**src/rtl/window_feature_extractor.sv**
```systemverilog
// Streaming window statistics: groups 2^WIN_LOG2 unsigned samples and emits
// sum/min/max/mean through a one-entry valid/ready result holding register.
module window_feature_extractor #(
    parameter int DATA_W   = 8,
    parameter int WIN_LOG2 = 2
) (
    input  logic                       clk,
    input  logic                       rst,
    input  logic                       flush,
    input  logic                       in_valid,
    input  logic [DATA_W-1:0]          in_data,
    output logic                       in_ready,
    output logic [WIN_LOG2-1:0]        sample_idx,
    output logic                       out_valid,
    input  logic                       out_ready,
    output logic [DATA_W+WIN_LOG2-1:0] out_sum,
    output logic [DATA_W-1:0]          out_min,
    output logic [DATA_W-1:0]          out_max,
    output logic [DATA_W-1:0]          out_mean
);
    localparam int SUM_W = DATA_W + WIN_LOG2;
    localparam logic [WIN_LOG2-1:0] IDX_ONE = 1;

    typedef enum logic {ACCUM, HOLD} state_t;
    state_t state, state_nxt;

    logic              accept, consume, first, last;
    logic [SUM_W-1:0]  acc_sum, sum_nxt;
    logic [DATA_W-1:0] acc_min, acc_max, min_nxt, max_nxt;

    assign first = (sample_idx == '0);
    assign last  = (sample_idx == '1);

    // The first sample loads min/max directly so stale values never leak in.
    assign sum_nxt = acc_sum + SUM_W'(in_data);
    assign min_nxt = (first || in_data < acc_min) ? in_data : acc_min;
    assign max_nxt = (first || in_data > acc_max) ? in_data : acc_max;

    always_ff @(posedge clk or posedge rst) begin
        if (rst) state <= ACCUM;
        else     state <= state_nxt;
    end

    always_comb begin
        state_nxt = state;
        in_ready  = 1'b0;
        out_valid = 1'b0;
        accept    = 1'b0;
        consume   = 1'b0;
        case (state)
            ACCUM: begin
                in_ready = 1'b1;
                accept   = in_valid && !flush;
                if (accept && last) state_nxt = HOLD;
            end
            HOLD: begin
                out_valid = 1'b1;
                consume   = out_ready;
                if (out_ready) state_nxt = ACCUM;
            end
            default: state_nxt = ACCUM;
        endcase
    end

    always_ff @(posedge clk or posedge rst) begin
        if (rst) begin
            acc_sum    <= '0;
            acc_min    <= '0;
            acc_max    <= '0;
            sample_idx <= '0;
            out_sum    <= '0;
            out_min    <= '0;
            out_max    <= '0;
            out_mean   <= '0;
        end else if (flush && state == ACCUM) begin
            acc_sum    <= '0;
            acc_min    <= '0;
            acc_max    <= '0;
            sample_idx <= '0;
        end else if (accept) begin
            acc_sum    <= sum_nxt;
            acc_min    <= min_nxt;
            acc_max    <= max_nxt;
            sample_idx <= sample_idx + IDX_ONE;
            if (last) begin
                out_sum  <= sum_nxt;
                out_min  <= min_nxt;
                out_max  <= max_nxt;
                out_mean <= sum_nxt[SUM_W-1:WIN_LOG2];
            end
        end else if (consume) begin
            acc_sum <= '0;
            acc_min <= '0;
            acc_max <= '0;
        end
    end
endmodule

```
**config.mk**
```make
export PLATFORM = asap7
export DESIGN_NAME = window_feature_extractor
export DESIGN_NICKNAME = d
export VERILOG_FILES = /design/src/rtl/window_feature_extractor.sv
export SDC_FILE = /design/constraint.sdc
export NUM_CORES = 1
export LEC_CHECK = 0
export BUFFER_PORTS_ARGS = -buffer_cell BUFx2_ASAP7_75t_R
export CELL_PAD_IN_SITES_DETAIL_PLACEMENT = 0
export CELL_PAD_IN_SITES_GLOBAL_PLACEMENT = 2
export CORE_MARGIN = 3
export CORE_UTILIZATION = 25
export CORNER = BC
export DETAILED_ROUTE_END_ITERATION = 6
export PLACE_DENSITY = 0.61
export SETUP_SLACK_MARGIN = 15.0
export SLEW_MARGIN = 5
export SYNTH_ARGS = -nofsm -noshare
export SYNTH_HDL_FRONTEND = slang
export SYNTH_SLANG_ARGS = --single-unit
```
**constraint.sdc**
```tcl
# times in ps, capacitances in fF
create_clock -name clk -period 320 [get_ports clk]
set_clock_uncertainty 20 [all_clocks]
set_input_delay 64 -clock clk [delete_from_list [all_inputs] [get_ports clk]]
set_output_delay 64 -clock clk [all_outputs]
set_load 10 [all_outputs]
```
==> qor.yml, run 1 <==
cts_max_path_buffers: 2
fin_crit_sh_pct: 89.02
cp.arrival_ps: 308
rsz0062_at_grt: "no"
numCtsBuffers: 5
synth_xor_area_share_pct: 4.637
regToRegStartpoint: "acc_sum[0]$_DFFE_PP0P_"
synth.most_common_cell: "INVx1"
grt_pass1_wl_um: 2073
clkLatencyLatePin_ps: 46
nNetsFinal: 487
synthTopCellsByCount: "67 x INVx1, 55 x DFFASRHQNx1, 21 x BUFx2, 21 x NAND2x1, 19 x OR3x1"
initial_core_util_pct: 26.00
min_path_type: "input port to register"
cp.required_ps: 343
ctsHoldBuffers: 0
synth_async_sr_flop_share_pct: 100.0
status: "finished clean"
clock-sinks: 55
synth_area_um2: 52.82
fillCellCount: 992
place_congestion: 0.5270
grt_pass1_vias: 3403
synth.top_cell.area_share_pct: 39.47
p_leak_nw: 28.76
stdcell_count: 577
end_kind: "register"
die_w_um: 20.54
critPathKind: "register to register"
synth_simple_gate_area_share_pct: 17.06
gr-total-overflow: 0
max_slew_margin_pct: 49.07
grt_max_degree: 56
vias_per_cell: 6.789
ys_ff_latch: 55
synthAdderAreaFrac_pct: 3.009
dp_cells: 569
yosysWarningCount: 1
dp_hpwl_um: 1033
wl_per_cell_um: 2.419
dr.pass1.iters: 3
maxCapViolCount: 0
ys.flop_type: "DFFASRHQNx1"
track_usage_pct: 3.897
synth_cell_types: 41
num_rows: 52
yosysSeqAreaShare_pct: 39.47
dieArea_um2: 421.7
worst_slew_pin_slew_ps: 163.0
coreArea_um2: 203.2
cts_resized: 0
hp-start: "out_ready"
start_kind: "register"
setup_viol: 0
drc: 0
die_h_um: 20.54
fin_tns_setup_ps: 0
clk_pin_slew_ps: 23
finalMaxSlewViolations: 0
synth_cells: 377
cts_setup_buffers: 0
synth.avg_cell_area_um2: 0.1401
yosys.area.top_type: "DFFASRHQNx1"
ios: 51
cts_tree: "done"
r2r_cells: 11
whs_path_depth: 2
wl_um: 1396
synth_comb_area_leader: "compound AO/OA/AOI/OAI gates"
worstPathMaxFanout: 4
max_freq_mhz: 3510
crit_start: "acc_sum[0]$_DFFE_PP0P_"
num_vias: 3917
p_per_area_nw_per_um2: 23500
syn_to_final_growth_pct: 16.20
fin_crit_ps: 284.9
synth_compound_area_share_pct: 24.92
cts_root_buf: "BUFx4"
synth_area_leaders: "DFFASRHQNx1 39%, INVx1 5.5%, AO32x1 3.8%"
drive_above_1_share_pct: 30.87
antenna_left: 0
numPortBuffers: 50
num_antenna_cells: 0
ir_worst_vdd_uv: 5184
dr.first_iter.drc_count: 94
finalHoldViolCount: 0
htree_levels: 2
[kinds of logic (layout without fill, tap and decap cells)]
family	Yosys count	count (layout)
and+or+nand+nor	94	94
other	1	55
xor gates and xnor gates	15	15
DFF	55	55
AOI/OAI and AO/OA	101	101
adders and majority gates	11	11
buffers and inverters	100	142
[where the power goes]
part	total (mW)	switching [mW]	internal, mW
combinational	0.878	0.578	0.300
sequential	0.431	0.0738	0.357
clock	0.134	0.0887	0.0454
total	1.44	0.740	0.702
[stage by stage]
step | setup WS [ps] | power [mW] | util [%] | instance area (um2) | hold slack (ps)
floorplan | 15.06 | 1.183 | - | 55.19 | 19.70
global placement | 16.23 | 1.326 | 29.85 | 60.65 | 22.16
detailed placement | 16.47 | 1.328 | 29.85 | 60.65 | 22.32
CTS | 35.82 | 1.462 | 30.21 | 61.38 | 1.848
global route | 25.16 | 1.501 | 30.21 | 61.38 | 0.3870
finish | 35.14 | 1.443 | 30.21 | 61.38 | 3.885
[registers in the layout (all words and copies together) (netlist names)]
| signal | flops |
|---|---|
| sample_idx | 2 |
| acc_min | 8 |
| out_max | 8 |
| acc_sum | 10 |
| out_min | 8 |
| state | 1 |
| acc_max | 8 |
| out_sum | 10 |
[worst paths after layout]
| check | to | slack, ps |
|---|---|---|
| hold reg to reg | acc_sum[3]$_DFFE_PP0P_ | 22 |
| max in group asynchronous | acc_max[5]$_DFFE_PP0P_ | 210 |
| hold / removal | state$_DFF_PP0_ | 4 |
| setup / recovery | out_sum[9]$_DFFE_PP0P_ | 35 |
| setup reg to reg | out_sum[9]$_DFFE_PP0P_ | 35 |
| min in group asynchronous | out_min[4]$_DFFE_PP0P_ | 23 |
[critical path: stages, from the launching register on]
cell and delay, ps:
DFFASRHQNx1 45, INVx1 16, AOI22x1 19, AOI21x1 10
MAJx2 22, FAx1 22, INVx1 12, MAJx2 23
AO221x1 27, AND3x1 19, OR3x1 21, OA211x2 25
[per-layer routing]
metal,track usage (%),routed length [um],vias up
M7,0,0,-
M6,0,0,0
M5,1.312,52,0
M4,1.464,116,34
M3,7.389,647,198
M2,8.816,579,2256
M1,-,-,1429
[final cells by class]
| class | count | area, um2 | area share [%] |
|---|---|---|---|
| inverter | 68 | 2.989 | 4.869 |
| tap | 104 | 3.033 | 4.941 |
| clock buffer | 6 | 0.5832 | 0.9501 |
| sequential | 55 | 20.85 | 33.97 |
| timing repair buffer | 66 | 5.161 | 8.409 |
| tie | 55 | 2.406 | 3.919 |
| clock inverter | 2 | 0.1458 | 0.2375 |
| multi-input combinational | 221 | 26.21 | 42.71 |
[layout by cell type, fill, tap and decap left out, drive strengths merged, types with 2 or more instances in the layout]
| cell | count |
|---|---|
| FA | 2 |
| AO221 | 4 |
| AOI21 | 4 |
| BUF | 72 |
| AO32 | 17 |
| MAJ | 9 |
| OA211 | 12 |
| DFFASRHQN | 55 |
| AO21 | 16 |
| OR3 | 19 |
| AOI22 | 5 |
| AOI221 | 9 |
| AND3 | 13 |
| NAND3 | 7 |
| OR2 | 6 |
| AO31 | 2 |
| OAI21 | 6 |
| AND2 | 13 |
| AND4 | 2 |
| OA222 | 2 |
| XNOR2 | 13 |
| TIEHI | 55 |
| NOR2 | 4 |
| XOR2 | 2 |
| OR4 | 4 |
| AO22 | 5 |
| AND5 | 3 |
| NAND2 | 21 |
| OA31 | 2 |
| OAI22 | 3 |
| INV | 70 |
| OA22 | 2 |
| OA21 | 10 |
(Power assumes the default switching activity.)
==> run 2: changes to the inputs <==
--- a/config.mk
+++ b/config.mk
@@ -9,10 +9,10 @@
 export CELL_PAD_IN_SITES_DETAIL_PLACEMENT = 0
 export CELL_PAD_IN_SITES_GLOBAL_PLACEMENT = 2
 export CORE_MARGIN = 3
-export CORE_UTILIZATION = 25
+export CORE_UTILIZATION = 39
 export CORNER = BC
 export DETAILED_ROUTE_END_ITERATION = 6
-export PLACE_DENSITY = 0.61
+export PLACE_DENSITY = 0.85
 export SETUP_SLACK_MARGIN = 15.0
 export SLEW_MARGIN = 5
 export SYNTH_ARGS = -nofsm -noshare
==> run 2 against run 1 <==
Utilization grew 16 points. Die area shrank 26%. Critical endpoint unchanged. Routed wire length shrank 14%. Combinational power shrank 0.6%. Setup slack lost 4.3 ps. Non-clock buffer count grew 1. Sequential share of layout area grew 0.16 points. Cell count shrank 3.3%. Total power grew 1.4%.
==> qor.yml, run 2 (synthesized netlist as in run 1, its figures left out) <==
path_cells: "INVx1 -> AOI22x1 -> AOI21x1 -> MAJx2 -> FAx1 -> INVx1 -> MAJx2 -> AO221x1 -> AND3x1 -> OR3x1 -> OA211x2"
critPathKind: "register to register"
finalHoldViolCount: 0  # unchanged
fillCellCount: 685  # -31%
dieArea_um2: 311.1  # -26%
coreArea_um2: 131.7  # -35%
grt_max_degree: 56  # unchanged
wl_per_cell_um: 2.149  # -11%
finalMaxSlewViolations: 0  # unchanged
rsz0062_at_grt: "no"
hp-start: "out_ready"
reg_top3: "acc_sum (10), out_sum (10)"
end_kind: "register"
clk_pin_slew_ps: 23  # about the same
max_freq_mhz: 3458  # -1.5%
design_power_total_mw: 1.463  # +1.4%
cts_resized: 0  # unchanged
gr-total-overflow: 0  # unchanged
worst_slew_pin_slew_ps: 171.1  # +8.080 ps
grt_pass1_vias: 3410  # +0.21%
cpMaxStageDelayCell: "DFFASRHQNx1"
ir_worst_vdd_uv: 5274  # +1.7%
m3_length_um: 551  # -15%
max_slew_margin_pct: 46.54  # -2.5 points
fin_crit_sh_pct: 90.37  # +1.3 points
status: "finished clean"
die_w_um: 17.64  # -14%
antenna_left: 0  # unchanged
setup_viol: 0  # unchanged
dp_hpwl_um: 896.8  # -13%
htree_levels: 2  # unchanged
p_leak_nw: 29.05  # +1.0%
die_h_um: 17.64  # -14%
num_antenna_cells: 0  # unchanged
grt_pass1_wl_um: 1863  # -10%
clkLatencyLatePin_ps: 47  # about the same
numCtsBuffers: 5  # unchanged
layout_commonest_cell: "INVx1"
fin_crit_ps: 289.2  # +4.319 ps
fin_ws_ps: 30.82  # -4.319 ps
pre_cts_slack_ps: 13.33  # -3.143 ps
final_cell_mix: "67 x INVx1, 55 x DFFASRHQNx1, 55 x TIEHIx1"
drive_above_1_share_pct: 31.01  # +0.15 points
ctsHoldBuffers: 0  # unchanged
cts_setup_buffers: 0  # unchanged
nNetsFinal: 488  # +0.21%
num_vias: 3844  # -1.9%
cts_max_path_buffers: 2  # unchanged
fin_tns_setup_ps: 0  # unchanged
drc: 0  # unchanged
clock-sinks: 55  # unchanged
cp.arrival_ps: 312  # +4 ps
cp.required_ps: 343  # about the same
place_congestion: 0.5332  # +1.2%
ios: 51  # unchanged
num_rows: 42  # -19%
worst_path_largest_cell_delay_ps: 46  # about the same
p_per_area_nw_per_um2: 23960  # +1.9%
wl_m2_um: 473  # -18%
cts_root_buf: "BUFx4"
maxCapViolCount: 0  # unchanged
cts_tree: "done"
syn_to_final_growth_pct: 15.65
numPortBuffers: 50  # unchanged
vias_per_cell: 6.889  # +1.5%
route.m4.wl_um: 129  # +11%
worstPathMaxFanout: 4  # unchanged
regToRegStartpoint: "acc_sum[0]$_DFFE_PP0P_"
min_path_type: "input port to register"
start_kind: "register"
wl_um: 1199  # -14%
dr.first_iter.drc_count: 69  # -27%
crit_start: "acc_sum[0]$_DFFE_PP0P_"
dr.pass1.iters: 4  # +1
initial_core_util_pct: 40.12  # +14 points
track_usage_pct: 4.728  # +0.83 points
-- run 2: per-stage QoR --
stage / hold slack (ps) / utilization, % / cells / area (um2)
floorplan: 19.70 / - / 431 / 55.19
global placement: 22.80 / 45.65 / 550 / 60.10
detailed placement: 22.95 / 45.65 / 550 / 60.10
CTS: 3.559 / 46.40 / 558 / 61.09
global route: 2.331 / 46.40 / 558 / 61.09
finish: 4.354 / 46.40 / 558 / 61.09
-- run 2: routing by layer --
layer	track usage, %	share of wire (%)
M2	10.63	39
M4	2.309	11
M5	1.244	3.7
M3	8.877	46
M7	0	0
M6	0	0
-- run 2: worst paths after layout --
path	cells after the start	slack, ps	end
worst max-delay path	11	31	out_sum[9]$_DFFE_PP0P_
worst min-delay path	2	4	state$_DFF_PP0_
worst max register to register	11	31	out_sum[9]$_DFFE_PP0P_
worst min register to register	1	23	acc_sum[3]$_DFFE_PP0P_
max in group asynchronous	3	204	out_sum[1]$_DFFE_PP0P_
min in group asynchronous	3	22	out_min[7]$_DFFE_PP0P_
-- run 2: worst max-delay path: cells and delay by family, from the launching register on --
family	cells	cell delay, ps
AOI/OAI and AO/OA	4	81
adders and majority gates	3	69
DFF	1	46
and+or+nand+nor	2	41
buffers and inverters	2	29
-- run 2: power breakdown --
part	leakage (nW)	internal [mW]	switching [mW]
Clock	0.810	0.0747	0.0860
Combinational	22.1	0.300	0.573
Sequential	6.15	0.357	0.0731
-- run 2: final cells by class --
| type | instances | area [um2] | share of cell area (%) |
|---|---|---|---|
| multi-input cells | 221 | 26.21 | 42.91 |
| tie cells | 55 | 2.406 | 3.938 |
| clock buffers | 7 | 0.9185 | 1.504 |
| well taps | 84 | 2.449 | 4.010 |
| inverters | 68 | 2.989 | 4.893 |
| clock inverters | 1 | 0.07290 | 0.1193 |
| repair buffers | 67 | 5.190 | 8.496 |
| flip-flops and latches | 55 | 20.85 | 34.13 |
==> run 3: changes to the inputs <==
--- a/config.mk
+++ b/config.mk
@@ -13,6 +13,7 @@
 export CORNER = BC
 export DETAILED_ROUTE_END_ITERATION = 6
 export PLACE_DENSITY = 0.85
+export REMOVE_ABC_BUFFERS = 1
 export SETUP_SLACK_MARGIN = 15.0
 export SLEW_MARGIN = 5
 export SYNTH_ARGS = -nofsm -noshare
==> run 3 against run 2 <==
Count of clock-buffer cells in the layout decreased by 1. Critical path depth unchanged. Register-to-register slack improved by 4 ps. Cell count unchanged. Largest power group unchanged. Die area unchanged. Clock power decreased by 9%.
==> qor.yml, run 3 (synthesized netlist as in run 1, its figures left out) <==
numCtsBuffers: 5  # unchanged
maxCapViolCount: 0  # unchanged
grt_pass1_wl_um: 1831  # -1.7%
worstPathMaxFanout: 4  # unchanged
reg2reg_to: "out_sum[9]$_DFFE_PP0P_"
crit_end: "out_sum[9]$_DFFE_PP0P_"
reg2reg_slack_ps: 35  # +4 ps
r2r_cells: 11  # unchanged
place_area_um2: 60.10  # unchanged
cts_root_buf: "BUFx4"
min_path_type: "input port to register"
finalHoldViolCount: 0  # unchanged
fin_crit_sh_pct: 89.14  # -1.2 points
ios: 51  # unchanged
cp.required_ps: 343  # about the same
fin_area_um2: 60.97  # -0.19%
clk_pin_slew_ps: 23  # about the same
numPortBuffers: 50  # unchanged
die_h_um: 17.64  # unchanged
p_per_area_nw_per_um2: 23730  # -0.94%
ctsHoldBuffers: 0  # unchanged
drive_above_1_share_pct: 31.01  # unchanged
stdcell_count: 558  # unchanged
dr.pass1.iters: 4  # unchanged
worst_slew_pin_slew_ps: 114.7  # -56.38 ps
cts_resized: 0  # unchanged
route.m4.wl_um: 143  # +11%
track_usage_pct: 4.616  # -0.11 points
dp_cells: 550  # unchanged
final_cell_mix: "67 x INVx1, 55 x DFFASRHQNx1, 55 x TIEHIx1"
antenna_left: 0  # unchanged
start_kind: "register"
pre_cts_slack_ps: 17.26  # +3.933 ps
htree_levels: 2  # unchanged
fin_crit_ps: 285.2  # -3.940 ps
num_vias: 3844  # unchanged
cts_tree: "done"
status: "finished clean"
gr-total-overflow: 0  # unchanged
vias_per_cell: 6.889  # unchanged
cp.arrival_ps: 308  # -4 ps
fillCellCount: 677  # -1.2%
ir_worst_vdd_uv: 5464  # +3.6%
dieArea_um2: 311.1  # unchanged
clkLatencyLatePin_ps: 46  # about the same
initial_core_util_pct: 40.12  # unchanged
clock-sinks: 55  # unchanged
setup_viol: 0  # unchanged
layout_commonest_cell: "INVx1"
m3_length_um: 526  # -4.5%
critPathKind: "register to register"
crit_start: "acc_sum[0]$_DFFE_PP0P_"
fin_ws_ps: 34.76  # +3.940 ps
max_freq_mhz: 3506  # +1.4%
cts_max_path_buffers: 2  # unchanged
grt_max_degree: 32  # -43%
rsz0062_at_grt: "no"
wl_per_cell_um: 2.102  # -2.2%
finalMaxSlewViolations: 0  # unchanged
dr.first_iter.drc_count: 104  # +51%
die_w_um: 17.64  # unchanged
coreArea_um2: 131.7  # unchanged
num_rows: 42  # unchanged
wl_um: 1173  # -2.2%
end_kind: "register"
place_congestion: 0.5433  # +1.9%
cts_setup_buffers: 0  # unchanged
grt_pass1_vias: 3486  # +2.2%
p_leak_nw: 28.92  # -0.45%
reg_top3: "acc_sum (10), out_sum (10)"
max_slew_margin_pct: 64.16  # +18 points
dp_hpwl_um: 897.3  # about the same
syn_to_final_growth_pct: 15.43
drc: 0  # unchanged
num_antenna_cells: 0  # unchanged
wl_m2_um: 453  # -4.2%
regToRegStartpoint: "acc_sum[0]$_DFFE_PP0P_"
nNetsFinal: 488  # unchanged
run 3: changes by cell type in the layout (fill, tap and decap cells not counted), sizes merged:
cell | previous run | this run
BUF | 74 | 73
INV | 69 | 70
run 3: critical path, stage by stage, from the launching register on:
cell,delay [ps]
DFFASRHQNx1,46
INVx1,16
AOI22x1,19
AOI21x1,11
MAJx2,22
FAx1,21
INVx1,11
MAJx2,23
AO221x1,27
AND3x1,19
OR3x1,21
OA211x2,25
run 3: metrics by stage:
step	util [%]	TNS (ps)	power [mW]	hold slack [ps]
after floorplan	-	-548.7	1.140	19.70
after global placement	45.65	0	1.314	22.06
after detailed placement	45.65	0	1.317	21.96
after CTS	46.31	0	1.462	2.841
after global routing	46.31	0	1.503	1.671
final	46.31	0	1.447	4.429
run 3: metal layers:
layer  global-route usage [%]  up-vias  part of all wire [%]
M5                      1.401        0                   4.2
M2                      10.24     2173                    39
M4                      2.462       33                    12
M7                          0        -                     0
M1                          -     1430                     -
M3                      8.498      208                    45
M6                          0        0                     0
run 3: final cells by class:
class / count / area, um2 / area share, %
well taps: 84 / 2.449 / 4.017
tie cells: 55 / 2.406 / 3.945
repair buffers: 67 / 5.190 / 8.513
inverters: 68 / 2.989 / 4.902
flip-flops and latches: 55 / 20.85 / 34.19
multi-input cells: 221 / 26.21 / 42.99
clock inverters: 2 / 0.1895 / 0.3109
clock buffers: 6 / 0.6853 / 1.124
run 3: how the worst min path moves through the flow:
stage,depth (start not counted),to,from,slack [ps]
finish,2,state$_DFF_PP0_,out_ready,4
floorplan,1,acc_sum[3]$_DFFE_PP0P_,acc_sum[3]$_DFFE_PP0P_,20
CTS,2,state$_DFF_PP0_,out_ready,3
global route,2,state$_DFF_PP0_,out_ready,2
global placement,1,acc_sum[3]$_DFFE_PP0P_,acc_sum[3]$_DFFE_PP0P_,22
detailed placement,1,acc_sum[3]$_DFFE_PP0P_,acc_sum[3]$_DFFE_PP0P_,22
run 3: power breakdown:
part / switching (mW) / leakage (nW) / total [mW] / internal [mW]
clock: 0.0896 / 0.680 / 0.146 / 0.0567
sequential: 0.0729 / 6.15 / 0.430 / 0.357
combinational: 0.571 / 22.1 / 0.871 / 0.300
total: 0.734 / 28.9 / 1.45 / 0.713
